### src/rtl/booth_mul_pkg.sv
// Shared Booth digit encodings and row-building helpers for booth_mul_pipe.
// Supports operand widths up to 64 bits.
package booth_mul_pkg;

    typedef logic [2:0] booth_dig_t;

    localparam booth_dig_t BD_ZERO = 3'b000;
    localparam booth_dig_t BD_P1   = 3'b001;
    localparam booth_dig_t BD_P2   = 3'b010;
    localparam booth_dig_t BD_N1   = 3'b101;
    localparam booth_dig_t BD_N2   = 3'b110;

    localparam int PKG_MAXW = 128;
    localparam int PKG_IW   = $clog2(PKG_MAXW);

    function automatic int npp(input int w);
        return w / 2 + 1;
    endfunction

    function automatic booth_dig_t booth_digit(input logic [2:0] trip);
        booth_dig_t d;
        case (trip)
            3'b001, 3'b010: d = BD_P1;
            3'b011:         d = BD_P2;
            3'b100:         d = BD_N2;
            3'b101, 3'b110: d = BD_N1;
            default:        d = BD_ZERO;
        endcase
        return d;
    endfunction

    // Sign-extend a row_w-bit two's-complement row and shift it left by sh.
    function automatic logic [PKG_MAXW-1:0] ext_shift(
        input logic [PKG_MAXW-1:0] row,
        input int                  row_w,
        input int                  sh
    );
        logic [PKG_MAXW-1:0] r;
        logic [PKG_IW-1:0]   msb;
        int                  s;
        r   = '0;
        msb = PKG_IW'(row_w - 1);
        for (int i = 0; i < PKG_MAXW; i++) begin
            s = i - sh;
            if (s < 0) begin
                r[i[PKG_IW-1:0]] = 1'b0;
            end else if (s >= row_w) begin
                r[i[PKG_IW-1:0]] = row[msb];
            end else begin
                r[i[PKG_IW-1:0]] = row[s[PKG_IW-1:0]];
            end
        end
        return r;
    endfunction

endpackage

### src/rtl/booth_mul_pipe_csa.sv
// Combinational Wallace reduction of NPP partial-product rows to sum/carry.
// Each level groups rows in threes into full-adder rows; leftovers pass through.
module booth_csa_tree
    import booth_mul_pkg::*;
#(
    parameter int WIDTH = 32,
    parameter int NPP   = 17
) (
    input  logic [NPP-1:0][2*WIDTH-1:0] rows_i,
    output logic [2*WIDTH-1:0]          sum_o,
    output logic [2*WIDTH-1:0]          carry_o
);

    localparam int PW = 2 * WIDTH;

    function automatic int rows_at(input int lvl);
        int r;
        r = NPP;
        for (int i = 0; i < lvl; i++) begin
            r = 2 * (r / 3) + r % 3;
        end
        return r;
    endfunction

    function automatic int nlev();
        int r;
        int n;
        r = NPP;
        n = 0;
        while (r > 2) begin
            r = 2 * (r / 3) + r % 3;
            n++;
        end
        return n;
    endfunction

    function automatic int offs(input int lvl);
        int o;
        o = 0;
        for (int i = 0; i < lvl; i++) begin
            o += rows_at(i);
        end
        return o;
    endfunction

    localparam int NLEV = nlev();
    localparam int NTOT = offs(NLEV) + 2;

    // All levels live in one flat node array; level l starts at offs(l).
    logic [NTOT-1:0][PW-1:0] node;

    for (genvar i = 0; i < NPP; i++) begin : g_in
        assign node[i] = rows_i[i];
    end

    for (genvar l = 0; l < NLEV; l++) begin : g_lvl
        localparam int R  = rows_at(l);
        localparam int G  = R / 3;
        localparam int IB = offs(l);
        localparam int OB = offs(l + 1);

        for (genvar g = 0; g < G; g++) begin : g_fa
            logic [PW-1:0] a;
            logic [PW-1:0] b;
            logic [PW-1:0] c;
            logic [PW-1:0] maj;
            assign a   = node[IB + 3*g];
            assign b   = node[IB + 3*g + 1];
            assign c   = node[IB + 3*g + 2];
            assign maj = (a & b) | (a & c) | (b & c);
            assign node[OB + 2*g]     = a ^ b ^ c;
            assign node[OB + 2*g + 1] = maj << 1;
        end

        for (genvar j = 0; j < R - 3*G; j++) begin : g_pass
            assign node[OB + 2*G + j] = node[IB + 3*G + j];
        end
    end

    assign sum_o   = node[NTOT-2];
    assign carry_o = node[NTOT-1];

endmodule

### src/rtl/booth_mul_pipe.sv
// 3-stage radix-4 Booth / Wallace multiplier with valid/ready stream ports.
// Define BOOTH_MUL_ACC_EN to add the in_acc port and output accumulator.
module booth_mul_pipe
    import booth_mul_pkg::*;
#(
    parameter int WIDTH = 32,
    parameter int TAG_W = 4
) (
    input  logic               clk,
    input  logic               rst,
    input  logic               in_valid,
    output logic               in_ready,
    input  logic [WIDTH-1:0]   in_x,
    input  logic [WIDTH-1:0]   in_y,
    input  logic               in_signed,
    input  logic [TAG_W-1:0]   in_tag,
`ifdef BOOTH_MUL_ACC_EN
    input  logic               in_acc,
`endif
    output logic               out_valid,
    input  logic               out_ready,
    output logic [2*WIDTH-1:0] out_p,
    output logic [TAG_W-1:0]   out_tag
);

    localparam int NPP = npp(WIDTH);
    localparam int PW  = 2 * WIDTH;
    localparam int RW  = WIDTH + 3;

    logic adv1;
    logic adv2;
    logic adv3;

    logic v1_q;
    logic v2_q;
    logic v3_q;

    logic [NPP-1:0][PW-1:0] rows_d;
    logic [NPP-1:0][PW-1:0] rows_q;
    logic [TAG_W-1:0]       tag1_q;

    logic [PW-1:0]          sum_d;
    logic [PW-1:0]          carry_d;
    logic [PW-1:0]          sum_q;
    logic [PW-1:0]          carry_q;
    logic [TAG_W-1:0]       tag2_q;

    logic [PW-1:0]          p_d;
    logic [PW-1:0]          p_q;
    logic [TAG_W-1:0]       tag3_q;

    assign adv3     = !v3_q || out_ready;
    assign adv2     = !v2_q || adv3;
    assign adv1     = !v1_q || adv2;
    assign in_ready = adv1;

    // S1: Booth recode with operands extended to WIDTH+2 bits.
    logic [WIDTH+1:0] xe;
    logic [WIDTH+2:0] yz;
    logic [RW-1:0]    x1;
    logic [RW-1:0]    x2;

    assign xe = {{2{in_signed & in_x[WIDTH-1]}}, in_x};
    assign yz = {{2{in_signed & in_y[WIDTH-1]}}, in_y, 1'b0};
    assign x1 = {xe[WIDTH+1], xe};
    assign x2 = {xe, 1'b0};

    for (genvar k = 0; k < NPP; k++) begin : g_row
        booth_dig_t    dig;
        logic [RW-1:0] mag;

        assign dig = booth_digit(yz[2*k+2:2*k]);

        always_comb begin
            mag = '0;
            unique case (dig)
                BD_P1:   mag = x1;
                BD_P2:   mag = x2;
                BD_N1:   mag = ~x1 + RW'(1);
                BD_N2:   mag = ~x2 + RW'(1);
                default: mag = '0;
            endcase
        end

        assign rows_d[k] = PW'(ext_shift(PKG_MAXW'(mag), RW, 2*k));
    end

    // S2: carry-save reduction of the registered rows.
    booth_csa_tree #(
        .WIDTH (WIDTH),
        .NPP   (NPP)
    ) u_csa (
        .rows_i  (rows_q),
        .sum_o   (sum_d),
        .carry_o (carry_d)
    );

    // S3: carry-propagate add, optionally folding in the accumulator.
`ifdef BOOTH_MUL_ACC_EN
    logic          acc1_q;
    logic          acc2_q;
    logic [PW-1:0] acc_q;
    logic [PW-1:0] acc_src;

    // S3 only loads with a full output stage when that product is leaving,
    // so the value being emitted this cycle is the one to accumulate.
    assign acc_src = v3_q ? p_q : acc_q;
    assign p_d     = sum_q + carry_q + (acc2_q ? acc_src : '0);

    always_ff @(posedge clk) begin
        if (adv1 && in_valid) begin
            acc1_q <= in_acc;
        end
        if (adv2 && v1_q) begin
            acc2_q <= acc1_q;
        end
    end

    always_ff @(posedge clk) begin
        if (rst) begin
            acc_q <= '0;
        end else if (v3_q && out_ready) begin
            acc_q <= p_q;
        end
    end
`else
    assign p_d = sum_q + carry_q;
`endif

    always_ff @(posedge clk) begin
        if (adv1 && in_valid) begin
            rows_q <= rows_d;
            tag1_q <= in_tag;
        end
        if (adv2 && v1_q) begin
            sum_q   <= sum_d;
            carry_q <= carry_d;
            tag2_q  <= tag1_q;
        end
    end

    always_ff @(posedge clk) begin
        if (rst) begin
            v1_q   <= 1'b0;
            v2_q   <= 1'b0;
            v3_q   <= 1'b0;
            p_q    <= '0;
            tag3_q <= '0;
        end else begin
            if (adv1) begin
                v1_q <= in_valid;
            end
            if (adv2) begin
                v2_q <= v1_q;
            end
            if (adv3) begin
                v3_q <= v2_q;
            end
            if (adv3 && v2_q) begin
                p_q    <= p_d;
                tag3_q <= tag2_q;
            end
        end
    end

    assign out_valid = v3_q;
    assign out_p     = p_q;
    assign out_tag   = tag3_q;

endmodule

### config.mk
export PLATFORM = asap7
export DESIGN_NAME = booth_mul_pipe
export DESIGN_NICKNAME = d
export VERILOG_FILES = /design/src/rtl/booth_mul_pkg.sv /design/src/rtl/booth_mul_pipe_csa.sv /design/src/rtl/booth_mul_pipe.sv
export SDC_FILE = /design/constraint.sdc
export NUM_CORES = 2
export LEC_CHECK = 0
export BUFFER_PORTS_ARGS = -buffer_cell BUFx4_ASAP7_75t_R
export CAP_MARGIN = 20
export CORE_MARGIN = 1
export CORE_UTILIZATION = 64
export CORNER = BC
export CTS_CLUSTER_SIZE = 24
export DETAILED_ROUTE_END_ITERATION = 6
export PLACE_DENSITY = 0.83
export SYNTH_ARGS = -nofsm -noshare
export SYNTH_HDL_FRONTEND = slang
export SYNTH_SLANG_ARGS = --single-unit
### constraint.sdc
# times in ps, capacitances in fF
create_clock -name clk -period 650 [get_ports clk]
set_clock_uncertainty 10 [all_clocks]
set_input_delay 65 -clock clk [delete_from_list [all_inputs] [get_ports clk]]
set_output_delay 65 -clock clk [all_outputs]
set_load 2 [all_outputs]
# After elaboration in Yosys (flattened, before gate mapping)
# Index checks and enable logic that the tools add are counted.
[op_classes]
addsub = 3
n_mul = 0
div_mod_pow = 0
magnitude_cmp = 0
n_eq_ne = 167
shifts = 0
n_mux = 34
n_bitwise = 109
reduce_logical = 41
[op_table]
columns = ["operator", "count"]
rows = [
  ["AND 63 bit", 45],
  ["one-hot mux 35 bit (4 select lines)", 15],
  ["XOR 64 bit", 30],
  ["OR 63 bit", 30],
  ["equality test 3 bit, second input constant", 82],
  ["one-hot mux 3 bit (4 select lines)", 16],
  ["equality test 3 x 2 -> 1 bit, second input constant", 49],
  ["one-hot mux 34 bit (4 select lines)", 1],
  ["one-hot mux 32 bit (4 select lines)", 1],
  ["equality test 3 x 1 -> 1 bit, second input constant", 33],
  ["adder 35 x 1 -> 35 bit, second input constant", 2],
  ["NOT 35 bit", 2],
  ["adder 64 bit", 1],
  ["OR reduction 2 bit", 32],
  ["one-hot mux 3 bit (3 select lines)", 1],
  ["equality test 2 bit, second input constant", 2],
  ["logical AND 1 bit", 3],
  ["logical NOT 1 bit", 3],
  ["logical OR 1 bit", 3],
  ["AND 1 bit", 2],
  ["equality test 2 x 1 -> 1 bit, second input constant", 1],
]
[word_totals]
register_bits = 797
latch_bits = 0
ramBits = 0
romBits = 0
input_bits = 73
output_inout_bits = 70
wordCells = 380
mem_count = 0

# Longest topological paths before layout
[depth]
word_depth = 18
mapped_depth = 14
mapped_depth_nobuf = 14

# Modules after synthesis
# From an unflattened synthesis, not the netlist that was laid out.
[hier_totals]
cells_unflattened = 8115
area_unflattened_um2 = 997.870
[by_module_without_submodules]
columns = ["mod", "instances", "cells_per_inst", "area_each_um2", "seq_area_each_um2"]
rows = [
  ["booth_mul_pipe", 1, 5856, 744.265, 228.323],
  ["booth_csa_tree", 1, 2259, 253.605, 0.000],
]

# Worst setup path before layout
# Ideal clock, no wire load.
[synth_path]
path_type = "register -> register"
start = "register rows_q[429] (netlist name)"
end = "register sum_q[63]"
arrival_time_ps = 552.5
required_time_ps = 624.9
path_slack_ps = 72.4
path_stages_with_launch = 15
path_buffers = 1
period_less_slack_ps = 577.6
path_cell_list = "DFFHQNx1 > INVx1 > FAx1 > FAx1 > INVx1 > AND2x2 > AOI21x1 > BUFx2 > XNOR2x2 > FAx1 > XNOR2x2 > XNOR2x2 > XNOR2x2 > XNOR2x2 > OA21x2"
[synth_rtl]
columns = ["item", "line", "rtl"]
rows = [
  ["end signal: assignment", "booth_mul_pipe.sv:136", "sum_q <= sum_d;"],
  ["end: declaration", "booth_mul_pipe.sv:44", "logic [PW-1:0] sum_q;"],
]

==> flow_summary.toml <==
[status]
status = "finished with violations"
failed_checks = "max-slew violations"

[route]
route.final.wire_length_um = 27000
num_vias = 68700
post-route-drc-count = 0
wl_per_cell_um = 4.15
drtAntennaViolNets = 0
drt_pre_antenna_iters = 7
detailedRoute.firstIterationViolations = 2775
via_per_inst = 10.6

[sta]
slew_viol_final = 3
setup-tns-final_ps = 0
timing.final.hold_violations = 0
tightestPinTransition_ps = 320
achievable-frequency_mhz = 1630
finalCriticalPeriod_ps = 613
rsz0062_at_grt = "no"
worst_path_setup_slack_after_routing_ps = 36.8
endpoints_failing_setup = 0
timing.slew.headroom_pct = -0.135
min_period_over_period_pct = 94.3

[worst_setup_path]
setup.worst_path.end_class = "flip-flop"
setup.worst_path.class = "flip-flop to flip-flop"
reg2reg_depth = 13
critical_path_arrival_ps = 676
startpoint_type = "flip-flop"
critPathMaxFanout = 12
worstPathRequired_ps = 713

[synthesis]
synth_common_cells = "INVx1_ASAP7_75t_R, DFFHQNx1_ASAP7_75t_R, BUFx2_ASAP7_75t_R"
yosys_warnings = 1
synth-main-ff-cell = "DFFHQNx1_ASAP7_75t_R"
synthesis.area_per_instance_um2 = 0.131
netlist-cell-type-count = 43
cell_area_synth_um2 = 859
ys_seq_area_share_pct = 26.3
synth_top_area_share_pct = 26.3
mappedNetlistNets = 7169
synth.most_common_cell = "INVx1_ASAP7_75t_R"
synth_area_leaders = "DFFHQNx1_ASAP7_75t_R, FAx1_ASAP7_75t_R, BUFx2_ASAP7_75t_R"
synthesis.instances = 6563
async_flop_share_pct = 0
postSynthRegisterBits = 775
synthDominantAreaCellType = "DFFHQNx1_ASAP7_75t_R"

[clock_network]
post_cts.resized_instances = 0
cts.clk_slew.worst_paths_ps = 15
clockBufferDepth = 3
clock_tree.htree_level_count = 2
cts-root-buf = "BUFx8_ASAP7_75t_R"
cts_post_setup_buffers_inserted = 0
cts_tree = "built"
cts_num_sinks = 775
clock_buffer_count_from_cts = 43
worstSkewPairLatency_ps = 87

[global_routing]
grt-ovfl-total = 0
grt_util_all_layers_pct = 20.8
first_global_vias = 57300
wire_length_of_the_first_global_routing_pass_um = 37600
pin_count_of_the_biggest_net_entering_global_routing = 86

[placed_design]
dp_hpwl_um = 18600
placed_area_um2 = 838
numPortBuffers = 142
detailedPlace.worstSlack_ps = 34.6
gp_routability_congestion = 0.694
place_inst = 6402

[finish]
syn2layout_area_growth_pct = -0.190
post_layout_nonfiller_instances = 6492
design.final.nets = 6729
post_route_cells_drive_above_1_share_pct = 24.5
antenna-diode-count = 0
final_cell_area_um2 = 858

[power_and_ir_drop]
pwr-share-clk_pct = 11.0
p_sw_share_pct = 45.7
power.density_mw_per_mm2 = 15100
comb_power_share_pct = 68.0
power_leakage_uw = 0.513
cell_internal_pwr_uw = 7050
switching_power_uw = 5920
seq_power_share_pct = 21.0
power.ir.vdd_worst_mv = 8.79

[floorplan]
design.portCount = 143
placement_rows = 135
die_y_extent_um = 38.6
core_mm2 = 0.00133
floorplan.die.width_um = 38.6
initial_core_util_pct = 64.4
die-area_mm2 = 0.00149

[flow_run]
cap_violations = 0

[worst_hold_path]
hold_class = "input pin to flip-flop"
hold_depth = 3
## cells by family (layout without fill, tap and decap cells)
logic type	Yosys count	in the layout	synth area share, %
compound gates	2254	2254	34.0
buf+inv	1715	1306	11.1
simple gates	950	950	9.90
flops	775	775	26.3
fa+ha+maj	588	588	13.5
xor+xnor	281	281	5.25
## final cells by class
class	instances	area [um^2]
fillers	6433	477
multi-input cells	4073	538
clock buffers	64	16.5
inverters	1030	45.1
clock inverters	12	1.62
repair buffers	200	20.3
flip-flops and latches	775	226
well taps	338	9.86
## path summary, 6_finish.rpt
kind / slack (ps) / start / end
min: 6 / in_valid / v1_q$_SDFFE_PP0P_
max: 37 / rows_q[429]$_SDFFCE_PN0P_ / sum_q[63]$_DFFE_PP_
max reg2reg: 37 / rows_q[429]$_SDFFCE_PN0P_ / sum_q[63]$_DFFE_PP_
min reg2reg: 25 / rows_q[81]$_SDFFCE_PN0P_ / rows_q[81]$_SDFFCE_PN0P_
## metrics by stage
stage	hold WS, ps	total power (uW)	utilization (%)
after floorplan	24.0	10500	-
after global placement	25.0	11400	62.8
after detailed placement	25.2	11500	62.8
after CTS	0.994	12900	64.2
after global routing	1.98	13300	64.3
final	5.84	13000	64.3
## sequential cells by signal, indices dropped and copies added, names as in the netlist
| name | count |
|---|---|
| v1_q | 1 |
| tag2_q | 4 |
| carry_q | 56 |
| v2_q | 1 |
| out_valid | 1 |
| rows_q | 576 |
| out_p | 64 |
| tag1_q | 4 |
| sum_q | 64 |
| out_tag | 4 |
## worst max-delay path, stage by stage, from the launching register on
cell	delay, ps
DFFHQNx1_ASAP7_75t_R	44
INVx1_ASAP7_75t_R	35
FAx1_ASAP7_75t_R	99
FAx1_ASAP7_75t_R	154
INVx1_ASAP7_75t_R	22
AND2x2_ASAP7_75t_R	37
AOI21x1_ASAP7_75t_R	40
XNOR2x2_ASAP7_75t_R	31
FAx1_ASAP7_75t_R	19
XNOR2x2_ASAP7_75t_R	29
XNOR2x2_ASAP7_75t_R	21
XNOR2x2_ASAP7_75t_R	25
XNOR2x2_ASAP7_75t_R	20
OA21x2_ASAP7_75t_R	14
## routing by layer
layer | up-vias | global-route usage [%] | routed length, um
M7 | - | 0.152 | 35
M6 | 16 | 1.45 | 378
M5 | 251 | 5.66 | 1390
M4 | 1561 | 15.0 | 6780
M3 | 9615 | 38.0 | 11700
M2 | 36100 | 44.0 | 6720
M1 | 21100 | - | -
## timing repair
action                     4_1_cts  5_1_grt
hold buffers                    12        0
hold endpoints to repair        13        0
setup endpoints to repair        0        0
## power groups by stage
stage	clock, uW	sequential [uW]	combinational, uW
after CTS	1400	2720	8740
after global placement	0	2770	8640
after global routing	1450	2740	9120
after detailed placement	0	2780	8730
final	1430	2720	8820
after floorplan	0	2680	7770
## layout by cell type (no fill, tap or decap), drive strengths merged, types with 9 or more instances in the layout
cell and instances:
INV 1040, DFFHQN 775, FA 533, AO21 417
AO22 295, OAI22 294, AOI22 275, BUF 264
OA222 238, NAND2 221, AND2 220, OA21 167
XNOR2 165, AO32 158, NOR2 140, AND3 129
XOR2 116, AO221 97, OR2 94, OA211 89
OAI21 66, OR3 63, AOI21 61, MAJ 55
AO222 52, AND4 49, OR4 19, OA22 14
AOI221 10, NOR3 9
(Power assumes the default switching activity.)
